`src/rtl/reg_chain_pkg.sv`:
```
// reg_chain_pkg: shared mode and state encodings for the register-chain permutation block
package reg_chain_pkg;

   typedef enum logic [1:0] {
      MODE_ROTATE    = 2'b00,
      MODE_SHIFT     = 2'b01,
      MODE_PAIRSWAP  = 2'b10,
      MODE_BROADCAST = 2'b11
   } mode_e;

   typedef enum logic [1:0] {
      IDLE = 2'b00,
      RUN  = 2'b01,
      DONE = 2'b10
   } state_e;

endpackage

```
`src/rtl/reg_chain_swap_if.sv`:
```
// reg_chain_swap_if: start/busy/done handshake plus parallel load and readback bus
interface reg_chain_swap_if #(
   parameter int N      = 4,
   parameter int W      = 8,
   parameter int STEP_W = 8
);
   logic              start_i;
   logic [1:0]        mode_i;
   logic [STEP_W-1:0] steps_i;
   logic [N*W-1:0]    data_i;
   logic [N*W-1:0]    data_o;
   logic              busy_o;
   logic              done_o;

   modport master (
      output start_i, mode_i, steps_i, data_i,
      input  data_o, busy_o, done_o
   );

   modport slave (
      input  start_i, mode_i, steps_i, data_i,
      output data_o, busy_o, done_o
   );
endinterface

```
`src/rtl/reg_chain_step.sv`:
```
// reg_chain_step: combinational one-step permutation of an N-channel register vector
module reg_chain_step
   import reg_chain_pkg::*;
#(
   parameter int N = 4,
   parameter int W = 8
) (
   input  mode_e          mode_i,
   input  logic [N*W-1:0] vec_i,
   output logic [N*W-1:0] vec_o
);

   for (genvar k = 0; k < N; k++) begin : g_ch
      logic [W-1:0] rot, shf, pair;
      if (k == 0) begin : g_head
         assign rot = vec_i[(N-1)*W +: W];
         assign shf = '0;
      end else begin : g_body
         assign rot = vec_i[(k-1)*W +: W];
         assign shf = vec_i[(k-1)*W +: W];
      end
      if (k % 2 == 1) begin : g_odd
         assign pair = vec_i[(k-1)*W +: W];
      end else if (k == N - 1) begin : g_last
         // unpaired top channel of an odd-sized chain keeps its value
         assign pair = vec_i[k*W +: W];
      end else begin : g_even
         assign pair = vec_i[(k+1)*W +: W];
      end
      assign vec_o[k*W +: W] = (mode_i == MODE_ROTATE)   ? rot  :
                               (mode_i == MODE_SHIFT)    ? shf  :
                               (mode_i == MODE_PAIRSWAP) ? pair : vec_i[W-1:0];
   end

endmodule

```
`src/rtl/reg_chain_swap.sv`:
```
// reg_chain_swap: N-channel register file that loads in parallel then permutes for a counted number of steps
module reg_chain_swap
   import reg_chain_pkg::*;
#(
   parameter int N      = 4,
   parameter int W      = 8,
   parameter int STEP_W = 8
) (
   input logic             clk,
   input logic             rst_n,
   reg_chain_swap_if.slave bus
);

   state_e            state_q, state_d;
   mode_e             mode_q, mode_d;
   logic [STEP_W-1:0] cnt_q, cnt_d;
   logic [N*W-1:0]    data_q, data_d;
   logic [N*W-1:0]    step_vec;
   mode_e             mode_in;

   assign mode_in = mode_e'(bus.mode_i);

   reg_chain_step #(.N(N), .W(W)) u_step (
      .mode_i(mode_q),
      .vec_i (data_q),
      .vec_o (step_vec)
   );

   // next-state, step counter and channel update; broadcast is idempotent so it runs one step only
   always_comb begin
      state_d = state_q;
      mode_d  = mode_q;
      cnt_d   = cnt_q;
      data_d  = data_q;
      case (state_q)
         IDLE: if (bus.start_i) begin
            data_d  = bus.data_i;
            mode_d  = mode_in;
            cnt_d   = (mode_in == MODE_BROADCAST && bus.steps_i != '0) ? STEP_W'(1) : bus.steps_i;
            state_d = (bus.steps_i != '0) ? RUN : DONE;
         end
         RUN: begin
            data_d  = step_vec;
            cnt_d   = cnt_q - STEP_W'(1);
            state_d = (cnt_q == STEP_W'(1)) ? DONE : RUN;
         end
         DONE:    state_d = IDLE;
         default: state_d = IDLE;
      endcase
   end

   // state, latched mode, counter and channel registers
   always_ff @(posedge clk or negedge rst_n) begin
      if (!rst_n) begin
         state_q <= IDLE;
         mode_q  <= MODE_ROTATE;
         cnt_q   <= '0;
         data_q  <= '0;
      end else begin
         state_q <= state_d;
         mode_q  <= mode_d;
         cnt_q   <= cnt_d;
         data_q  <= data_d;
      end
   end

   assign bus.data_o = data_q;
   assign bus.busy_o = (state_q == RUN);
   assign bus.done_o = (state_q == DONE);

endmodule

```
`src/flat_wrapper.sv`:
```
// flat-port wrapper written by rule: the top's interface ports become plain ports
module reg_chain_swap_flat import reg_chain_pkg::*;
#(
   parameter int N      = 4,
   parameter int W      = 8,
   parameter int STEP_W = 8
)
  (clk, rst_n, bus_start_i, bus_mode_i, bus_steps_i, bus_data_i, bus_data_o, bus_busy_o, bus_done_o);
  reg_chain_swap_if #(.N(N), .W(W), .STEP_W(STEP_W)) bus_i ();
  input logic clk;
  input logic rst_n;
  input wire logic [$bits(bus_i.start_i)-1:0] bus_start_i;
  input wire logic [$bits(bus_i.mode_i)-1:0] bus_mode_i;
  input wire logic [$bits(bus_i.steps_i)-1:0] bus_steps_i;
  input wire logic [$bits(bus_i.data_i)-1:0] bus_data_i;
  output wire logic [$bits(bus_i.data_o)-1:0] bus_data_o;
  output wire logic [$bits(bus_i.busy_o)-1:0] bus_busy_o;
  output wire logic [$bits(bus_i.done_o)-1:0] bus_done_o;
  assign bus_i.start_i = bus_start_i;
  assign bus_i.mode_i = bus_mode_i;
  assign bus_i.steps_i = bus_steps_i;
  assign bus_i.data_i = bus_data_i;
  assign bus_data_o = bus_i.data_o;
  assign bus_busy_o = bus_i.busy_o;
  assign bus_done_o = bus_i.done_o;
  reg_chain_swap #(.N(N), .W(W), .STEP_W(STEP_W)) u_core (.clk(clk), .rst_n(rst_n), .bus(bus_i));
endmodule
```
`config.mk`:
```
export PLATFORM = ihp-sg13g2
export DESIGN_NAME = reg_chain_swap_flat
export DESIGN_NICKNAME = d
export VERILOG_FILES = /design/src/rtl/reg_chain_pkg.sv /design/src/rtl/reg_chain_swap_if.sv /design/src/rtl/reg_chain_step.sv /design/src/rtl/reg_chain_swap.sv /design/src/flat_wrapper.sv
export SDC_FILE = /design/constraint.sdc
export NUM_CORES = 1
export LEC_CHECK = 0
export BUFFER_PORTS_ARGS = -buffer_cell sg13g2_buf_2
export CORE_MARGIN = 24
export CORE_UTILIZATION = 55
export CTS_BUF_LIST = sg13g2_buf_4 sg13g2_buf_8 sg13g2_buf_16
export DETAILED_ROUTE_END_ITERATION = 10
export HOLD_SLACK_MARGIN = 0.06
export PLACE_DENSITY = 0.9
export SYNTH_ARGS = -nofsm -noshare
export SYNTH_HDL_FRONTEND = slang
export SYNTH_HIERARCHICAL = 1
export SYNTH_SLANG_ARGS = --single-unit
```
`constraint.sdc`:
```
create_clock -name clk -period 1.4 [get_ports clk]
set_clock_uncertainty 0.1 [all_clocks]
set_input_delay 0 -clock clk [delete_from_list [all_inputs] [get_ports clk]]
set_output_delay 0 -clock clk [all_outputs]
set_load 0.05 [all_outputs]
```
==> results of run 1 <==
placed cells by master (no fill, tap or decap), types with 2 or more instances in the layout:
cell type / n
a21oi_1: 7
a22oi_1: 3
and2_1: 13
buf_1: 23
buf_2: 82
buf_4: 12
buf_8: 6
dfrbpq_1: 44
dlygate4sd3_1: 47
inv_1: 11
mux2_1: 97
mux2_2: 10
nand2_1: 6
nand2b_1: 3
nand3_1: 10
nand4_1: 3
nor2_1: 8
nor2b_1: 2
nor3_1: 2
nor4_1: 2
nor4_2: 2
o21ai_1: 9
or2_1: 2
flip-flops by register name, indices dropped and copies added (netlist names):
name and flops:
u_core/bus.data_o 32, u_core/cnt_q 8, u_core/mode_q 2, u_core/state_q 2
routing by layer:
layer,GRT usage [%],share of wire [%]
Metal5,0,0
Metal4,0,3.6
Metal3,11.6,42
Metal2,21.0,54
worst paths after layout:
path / from / to / slack (ns) / depth (start not counted)
worst min-delay path: bus_mode_i[0] / u_core/mode_q[0] / 0.24 / 3
max in group asynchronous: rst_n / u_core/cnt_q[7] / 0.45 / 4
worst min register to register: u_core/cnt_q[4] / u_core/cnt_q[4] / 0.24 / 2
worst max register to register: u_core/state_q[1] / u_core/bus.data_o[10] / 0.09 / 4
worst max-delay path: bus_mode_i[1] / u_core/cnt_q[2] / 0.08 / 7
min in group asynchronous: rst_n / u_core/bus.data_o[13] / 0.25 / 2
critical path, delay by kind of cell:
family                 cells  cell delay [ns]
AND/OR/NAND/NOR            1             0.09
buffers and inverters      4             1.00
AO/OA/AOI/OAI              2             0.23
repair_timing:
item | CTS | global route
setup buffers | 0 | 2
endpoints found under the hold margin | 47 | 0
endpoints found under the setup margin | 0 | 2
resized for setup | 0 | 1
hold buffers | 47 | 0
per-stage QoR:
stage,hold WS [ns],instance area [um2]
after floorplan,-0.00299,5320
after CTS,0.220,6870
after global routing,0.233,6900
final,0.237,6900
after global placement,0.0779,5950
after detailed placement,0.0871,5950
power breakdown:
group          switching (W)  internal (W)
registers           0.000440       0.00257
clock network       0.000308      0.000246
logic                0.00187       0.00225
total                0.00262       0.00507
final cells by class:
cell class,count,area (um2),area share [%]
clock buffer,9,131,1.89
timing repair buffer,161,1860,27.0
clock inverter,4,21.8,0.316
sequential,44,2160,31.2
inverter,8,49.0,0.710
multi-input combinational,183,2680,38.8
kinds of logic (layout without fill, tap and decap cells):
logic type,Yosys count,count (layout),share of synthesized area [%]
AND/OR/NAND/NOR,56,56,9.71
multiplexers,107,107,36.8
buffers and inverters,31,182,9.37
flip-flops,44,44,40.5
AO/OA/AOI/OAI,20,20,3.61
==> key figures, run 1 <==
Logic synthesis
  – Post-synthesis sequential area ratio: 40.5%
  – Yosys warning count: 5
  – Commonest cells post-synth: mux2_1, dfrbpq_1, and2_1, mux2_2, nand3_1
  – Most numerous cell in the Yosys netlist: mux2_1
  – Post-synth top area cell: dfrbpq_1
  – Synthesized flop and latch total: between 40 and 50
  – Top post-synthesis cells by area: dfrbpq_1, mux2_1, mux2_2, buf_16, buf_8
  – Cell area after synthesis: about 5300 um2
  – Post-synthesis cell count: between 200 and 300
  – Most used DFF post-synth: dfrbpq_1
  – Synth unique cells: 28
  – Synth Area per Inst: about 21 um2
  – Top cell type's share of synthesized area: 40.5%
  – Syn nets: 303

Cells and area
  – # nets final: approximately 450
  – Layout cell share with drive strength beyond 1: approximately 28%
  – N_diodes: 0
  – P&R area growth vs syn: 29.6%
  – Final core occ: approximately 75%
  – # fillers: 362
  – Cell Count, Final, Fillers Out: 409

Timing
  – Unrepaired setup endpoints after global routing: no
  – Final worst path period need: between 1 and 1.5 ns
  – F_max: 0.758 GHz
  – Setup TNS: 0 ns
  – Period Utilization, post-route: a little over nine tenths
  – Fin. Hold Viols: 0
  – Max-slew headroom: roughly nine tenths
  – Max-fanout violation count: 0
  – Setup slack after layout: between 0.08 and 0.09 ns
  – Setup-failing EPs final: 0
  – Final Slew Violations: 0
  – Worst slew pin tran: between 0.2 and 0.3 ns

Global routing
  – Vias in the first global route: about 2600
  – Global-route wire length before repair: around 19000 um
  – Largest net degree at the start of global routing: 9
  – Initial antenna violation count: 0
  – GRT Total Usage: approximately 7.9%
  – Overflow after GRT: 0

CTS
  – Worst-skew pair later-pin latency: 0.23 ns
  – Root Driver: buf_4
  – Maximum clock path buffer count: 2
  – Clock sink total: between 40 and 50
  – H-tree levels: 3
  – CTS tree: done
  – Total CTS buffers: 9
  – Clock transition at path regs: roughly 0.050 ns

Floorplanning
  – Die X: between 100 and 150 um
  – Tapcell Cnt: 0
  – Boundary Pins: just under 80
  – Die ar.: roughly 21000 um2
  – Core Rows: 25
  – Die Ht: 146 um
  – Initial core utilization: between 50% and 60%
  – Area of the core: slightly above 9000 um2

Drt
  – WL final: approximately 12000 um
  – Pre-antenna DRT Iters: 4
  – WL/cell: a little over 30 um
  – Residual DRC: 0
  – DR vias: 2558
  – Metal4 Routed Length: around 450 um
  – 1st-iter DRT viols: 191
  – WL Metal3: between 5000 and 6000 um
  – Drt via density: 6.25
  – DRT Metal2 WL: ~6700 um
  – Post-route ant nets: 0

Worst setup path
  – Cell mode on critical path: dlygate4sd3_1
  – Worst path slowest cell: dlygate4sd3_1
  – Kind of end point of the critical path: register
  – Worst Setup Path Type: in -> reg
  – Crit path DAT: between 1 and 1.5 ns
  – CP startpoint kind: primary input
  – Worst EP required: 1.38 ns
  – CP Max Fanout: 6
  – CP cell instances: dlygate4sd3_1 -> buf_2 -> nand2_1 -> buf_1 -> a21oi_1 -> dlygate4sd3_1 -> a221oi_1
  – Critical Path Max Stage Delay: a little under 0.4 ns

Power
  – Leak pwr: between 200 and 250 nW
  – Total Power: 0.00769 W
  – Power Density: approximately 1100 nW/um2
  – Peak supply drop: between 6 and 7 mV

Placed design
  – GP Congestion: 0.558
  – HPWL after detailed placement: ~9000 um
  – Place WS: roughly 0.13 ns
  – Dpl cells: between 300 and 400
  – # port buffers: just under 80

Status
  – Status: finished clean

Job
  – Max-cap violations: 0

Hold path
  – Hold Crit Class: in -> reg
No activity file was read; power rests on OpenSTA's default activity.
==> run 2, diff against run 1 <==
--- a/config.mk
+++ b/config.mk
@@ -7,11 +7,11 @@
 export LEC_CHECK = 0
 export BUFFER_PORTS_ARGS = -buffer_cell sg13g2_buf_2
 export CORE_MARGIN = 24
-export CORE_UTILIZATION = 55
+export CORE_UTILIZATION = 39
 export CTS_BUF_LIST = sg13g2_buf_4 sg13g2_buf_8 sg13g2_buf_16
 export DETAILED_ROUTE_END_ITERATION = 10
 export HOLD_SLACK_MARGIN = 0.06
-export PLACE_DENSITY = 0.9
+export PLACE_DENSITY = 0.69
 export SYNTH_ARGS = -nofsm -noshare
 export SYNTH_HDL_FRONTEND = slang
 export SYNTH_HIERARCHICAL = 1
==> run 2 against run 1 <==
  * Register-to-register slack better by 0.07 ns
  * Highest routed layer unchanged
  * Die area is 27% higher
  * First-iteration DRC count shrank 58%
  * Critical endpoint is now u_core/state_q[1]
  * Final cell count fell by 1.2%
  * Core utilization shrank 23 points
==> key figures, run 2 (same netlist as run 1, synthesis figures left out) <==
Status
  – Status: finished clean

Hold path
  – Hold depth: 1
  – Hold Crit Class: reg -> reg
  – Hold endpoint: u_core/bus.data_o[16]
  – Hold path start: u_core/bus.data_o[16]

Placed design
  – Place WS: between 0.15 and 0.2 ns
  – Dpl cells: 345
  – GP Congestion: 0.534
  – HPWL after detailed placement: ~9000 um
  – # port buffers: 78

Timing
  – Final worst path period need: between 1 and 1.5 ns
  – Final Slew Violations: 0
  – Period Utilization, post-route: 93.8%
  – Setup-failing EPs final: 0
  – Setup TNS: 0 ns
  – Max-slew headroom: between 80 and 90%
  – Max-fanout violation count: 0
  – F_max: 0.761 GHz
  – Fin. Hold Viols: 0
  – Setup slack after layout: 0.0866 ns
  – Hold_ws: 0.234 ns
  – Unrepaired setup endpoints after global routing: no
  – Worst slew pin tran: ~0.27 ns

Global routing
  – Vias in the first global route: around 2500
  – Global-route wire length before repair: about 18000 um
  – Initial antenna violation count: 0
  – Overflow after GRT: 0
  – GRT Total Usage: 5.82%
  – Largest net degree at the start of global routing: 9

Cells and area
  – # nets final: between 400 and 500
  – Cell Count, Final, Fillers Out: 404
  – N_diodes: 0
  – Layout cell share with drive strength beyond 1: about 29%
  – Multi-input gate area: 2680 um2
  – Commonest non-fill, non-tap cell in the layout: mux2_1
  – Seq. cell area: around 2200 um2
  – Max FFs per register: 32
  – Most frequent cells in the layout: mux2_1, buf_2, dlygate4sd3_1
  – # fillers: between 700 and 800
  – P&R area growth vs syn: 27.1%

Floorplanning
  – Core Rows: 30
  – Die Ht: between 150 and 200 um
  – Die X: roughly 160 um
  – Die ar.: ~27000 um2
  – Initial core utilization: between 40% and 50%
  – Area of the core: between 10000 and 15000 um2
  – Tapcell Cnt: 0
  – Boundary Pins: between 70 and 80

Power
  – Peak supply drop: about 11 mV
  – Leak pwr: between 400 and 500 nW
  – Power Density: roughly 1100 nW/um2
  – Total Power: between 0.007 and 0.008 W

Worst setup path
  – Worst EP required: roughly 1.4 ns
  – Kind of end point of the critical path: register
  – Worst Setup Path Type: in -> reg
  – Worst r2r src: u_core/state_q[0]
  – CP startpoint kind: primary input
  – RR Endpoint: u_core/state_q[1]
  – CP Max Fanout: 2
  – Crit path DAT: approximately 1.3 ns
  – R2R Setup Slk: around 0.16 ns
  – Cell count of the worst reg-to-reg path: 5

CTS
  – CTS tree: done
  – Maximum clock path buffer count: 2
  – Worst-skew pair later-pin latency: about 0.23 ns
  – Clock sink total: 44
  – Post-CTS Setup Inserts: 0
  – H-tree levels: 3
  – Total CTS buffers: 9
  – Clock transition at path regs: 0.05 ns
  – Root Driver: buf_4

Job
  – Max-cap violations: 0

Drt
  – WL/cell: 29.2 um
  – Drt via density: approximately 5.8
  – WL final: 11800 um
  – Residual DRC: 0
  – Post-route ant nets: 0
  – 1st-iter DRT viols: 80
  – DR vias: about 2300
  – Pre-antenna DRT Iters: 4
run 2: timing repair:
action / in CTS / in global routing
hold buffers: 46 / 0
resized for setup: 0 / 1
hold endpoints to repair: 51 / 0
setup endpoints to repair: 0 / 1
run 2: worst max-delay path, stage by stage:
cell	delay, ns
dlygate4sd3_1	0.36
buf_2	0.08
nor4_1	0.20
and2_1	0.15
nand2_1	0.06
dlygate4sd3_1	0.39
a21oi_1	0.07
run 2: report_power, final:
part | internal (W) | switching (W) | total, W
logic | 0.00208 | 0.00178 | 0.00386
clock network | 0.000245 | 0.000294 | 0.000539
registers | 0.00257 | 0.000408 | 0.00298
run 2: area by class of cell:
type,instances,area share [%]
Sequential cell,44,31.9
Inverter,8,0.724
Clock buffer,9,1.93
Timing Repair Buffer,156,25.5
Clock inverter,4,0.322
Multi-Input combinational cell,183,39.6
run 2: how the worst max path moves through the flow:
stage,start,endpoint,slack (ns),cells past startpoint
2_1_floorplan,u_core/mode_q[0],u_core/bus.data_o[21],0.32,6
3_3_place_gp,u_core/mode_q[0],u_core/bus.data_o[16],0.22,5
3_5_place_dp,u_core/mode_q[0],u_core/bus.data_o[16],0.20,5
5_1_grt,bus_mode_i[0],u_core/cnt_q[2],0.04,7
6_report,bus_steps_i[2],u_core/state_q[1],0.09,7
4_1_cts,bus_steps_i[6],u_core/state_q[1],0.07,7
run 2: metrics by stage:
stage               cell area, um2  util, %
detailed placement            5850     44.2
floorplan                     5320        -
finish                        6760     51.1
global placement              5850     44.2
CTS                           6750     51.1
global route                  6760     51.1
run 2: routing by layer:
layer   vias up  share of wire (%)  track usage [%]  wire [um]
Metal5        -                  0                0          0
Metal1     1246                  -                -          -
Metal2     1057                 53             14.3       6230
Metal3       32                 46             9.50       5380
Metal4        0                1.6                0        193
==> run 3, diff against run 2 <==
--- a/config.mk
+++ b/config.mk
@@ -6,12 +6,12 @@
 export NUM_CORES = 1
 export LEC_CHECK = 0
 export BUFFER_PORTS_ARGS = -buffer_cell sg13g2_buf_2
-export CORE_MARGIN = 24
 export CORE_UTILIZATION = 39
 export CTS_BUF_LIST = sg13g2_buf_4 sg13g2_buf_8 sg13g2_buf_16
 export DETAILED_ROUTE_END_ITERATION = 10
 export HOLD_SLACK_MARGIN = 0.06
 export PLACE_DENSITY = 0.69
+export RECOVER_POWER = 25
 export SYNTH_ARGS = -nofsm -noshare
 export SYNTH_HDL_FRONTEND = slang
 export SYNTH_HIERARCHICAL = 1
==> run 3 against run 2 <==
  * Fmax rose by 0.98%
  * Design area shrank 0.16%
  * Sequential share of layout area is 0.051 points higher
  * Sequential power about the same
  * Clock power shrank 3%
  * Final cell count is 0.99% higher
  * Non-clock buffer count increased by 4
  * Wire length fell by 5.5%
  * First-iteration DRC count grew to 2.6 times the previous value
  * Critical path depth is the same
  * Worst hold slack worse by 0.0043 ns
  * Largest cell class unchanged
==> key figures, run 3 (same netlist as run 1, synthesis figures left out) <==
Status
  – Status: finished clean

Placed design
  – GP Congestion: 0.506
  – HPWL after detailed placement: approximately 8500 um
  – # port buffers: a little under 80

Cells and area
  – # nets final: about 450
  – N_diodes: 0
  – Commonest non-fill, non-tap cell in the layout: mux2_1
  – Most frequent cells in the layout: mux2_1, buf_2, dlygate4sd3_1
  – P&R area growth vs syn: 26.9%
  – Max FFs per register: 32
  – Layout cell share with drive strength beyond 1: 24.3%

Worst setup path
  – CP Launch Point: bus_mode_i[1]
  – CP startpoint kind: primary input
  – Worst r2r src: u_core/state_q[1]
  – Worst Setup Path Type: in -> reg
  – Worst EP required: between 1 and 1.5 ns
  – Kind of end point of the critical path: register
  – Crit path DAT: ~1.3 ns
  – CP Max Fanout: 8

Job
  – Max-cap violations: 0

Power
  – Power Density: approximately 1100 nW/um2
  – Peak supply drop: approximately 26 mV
  – Total Power: roughly 0.0074 W
  – Leak pwr: 455 nW

Drt
  – WL final: approximately 11000 um
  – WL/cell: ~27 um
  – Residual DRC: 0
  – Drt via density: around 5.8
  – 1st-iter DRT viols: approximately 210
  – Post-route ant nets: 0
  – DR vias: 2349
  – Pre-antenna DRT Iters: 4

Global routing
  – Vias in the first global route: ~2500
  – GRT Total Usage: under 10%
  – Overflow after GRT: 0
  – Global-route wire length before repair: between 15000 and 20000 um
  – Largest net degree at the start of global routing: 9
  – Initial antenna violation count: 0

Timing
  – Final worst path period need: between 1 and 1.5 ns
  – Max-fanout violation count: 0
  – F_max: slightly below 0.8 GHz
  – Fin. Hold Viols: 0
  – Period Utilization, post-route: slightly above 90%
  – Unrepaired setup endpoints after global routing: no
  – Max-slew headroom: just under 90%
  – Final Slew Violations: 0
  – Setup TNS: 0 ns
  – Worst slew pin tran: ~0.29 ns
  – Setup-failing EPs final: 0

CTS
  – Clock sink total: 44
  – Clock transition at path regs: 0.05 ns
  – CTS tree: done
  – H-tree levels: 3
  – Total CTS buffers: 9
  – Worst-skew pair later-pin latency: 0.23 ns
  – Maximum clock path buffer count: 2
  – Root Driver: buf_4

Floorplanning
  – Initial core utilization: between 40% and 50%
  – Die X: approximately 150 um
  – Core Rows: 30
  – Die ar.: ~23000 um2
  – Tapcell Cnt: 0
  – Area of the core: about 13000 um2
  – Die Ht: between 150 and 200 um
  – Boundary Pins: approximately 80

Hold path
  – Hold Crit Class: in -> reg
  – Hold path start: bus_steps_i[6]
-- run 3: layout make-up --
class | instances | area, um2
fill | 726 | 6420
multi-input combinational | 183 | 2670
sequential | 44 | 2160
timing repair buffer | 160 | 1730
clock buffer | 9 | 131
inverter | 8 | 49.0
clock inverter | 4 | 21.8
-- run 3: worst paths after layout --
check	endpoint	slack, ns	depth (start not counted)
max	u_core/cnt_q[2]	0.1	7
min	u_core/cnt_q[6]	0.23	4
max reg2reg	u_core/bus.data_o[28]	0.17	5
min reg2reg	u_core/bus.data_o[22]	0.23	1
max in group asynchronous	u_core/bus.data_o[29]	0.43	4
min in group asynchronous	u_core/cnt_q[7]	0.25	2
-- run 3: through the flow --
stage,cells,setup slack [ns],hold slack [ns],util (%),cell area [um2]
3_3_place_gp,350,0.225,0.0773,44.7,5880
6_report,408,0.0993,0.229,51.3,6750
2_1_floorplan,258,0.324,-0.00299,-,5320
4_1_cts,408,0.116,0.206,51.4,6770
3_5_place_dp,350,0.195,0.0818,44.7,5880
5_1_grt,408,0.0617,0.236,51.3,6750
-- run 3: power by group --
group / internal (W) / switching [W] / total (W)
Sequential: 0.00257 / 0.000396 / 0.00297
Combinational: 0.00208 / 0.00178 / 0.00386
Clock: 0.000245 / 0.000279 / 0.000524
Total: 0.00490 / 0.00246 / 0.00736
-- run 3: layer usage --
| layer | track usage, % | vias to the layer above | routed length [um] |
|---|---|---|---|
| Metal1 | - | 1249 | - |
| Metal2 | 17.4 | 1046 | 6220 |
| Metal3 | 9.87 | 54 | 4650 |
| Metal4 | 0 | 0 | 276 |
| Metal5 | 0 | - | 0 |
-- run 3: critical path: stages --
cell and delay, ns:
dlygate4sd3_1 0.36, buf_2 0.09, nand2_1 0.05, buf_1 0.17, a21oi_1 0.10, dlygate4sd3_1 0.40
a221oi_1 0.11
-- run 3: timing repair --
action,4_1_cts,5_1_grt
resized for setup,0,0
hold buffers,45,0
endpoints found under the setup margin,0,0
setup buffers,0,0
hold endpoints to repair,47,0
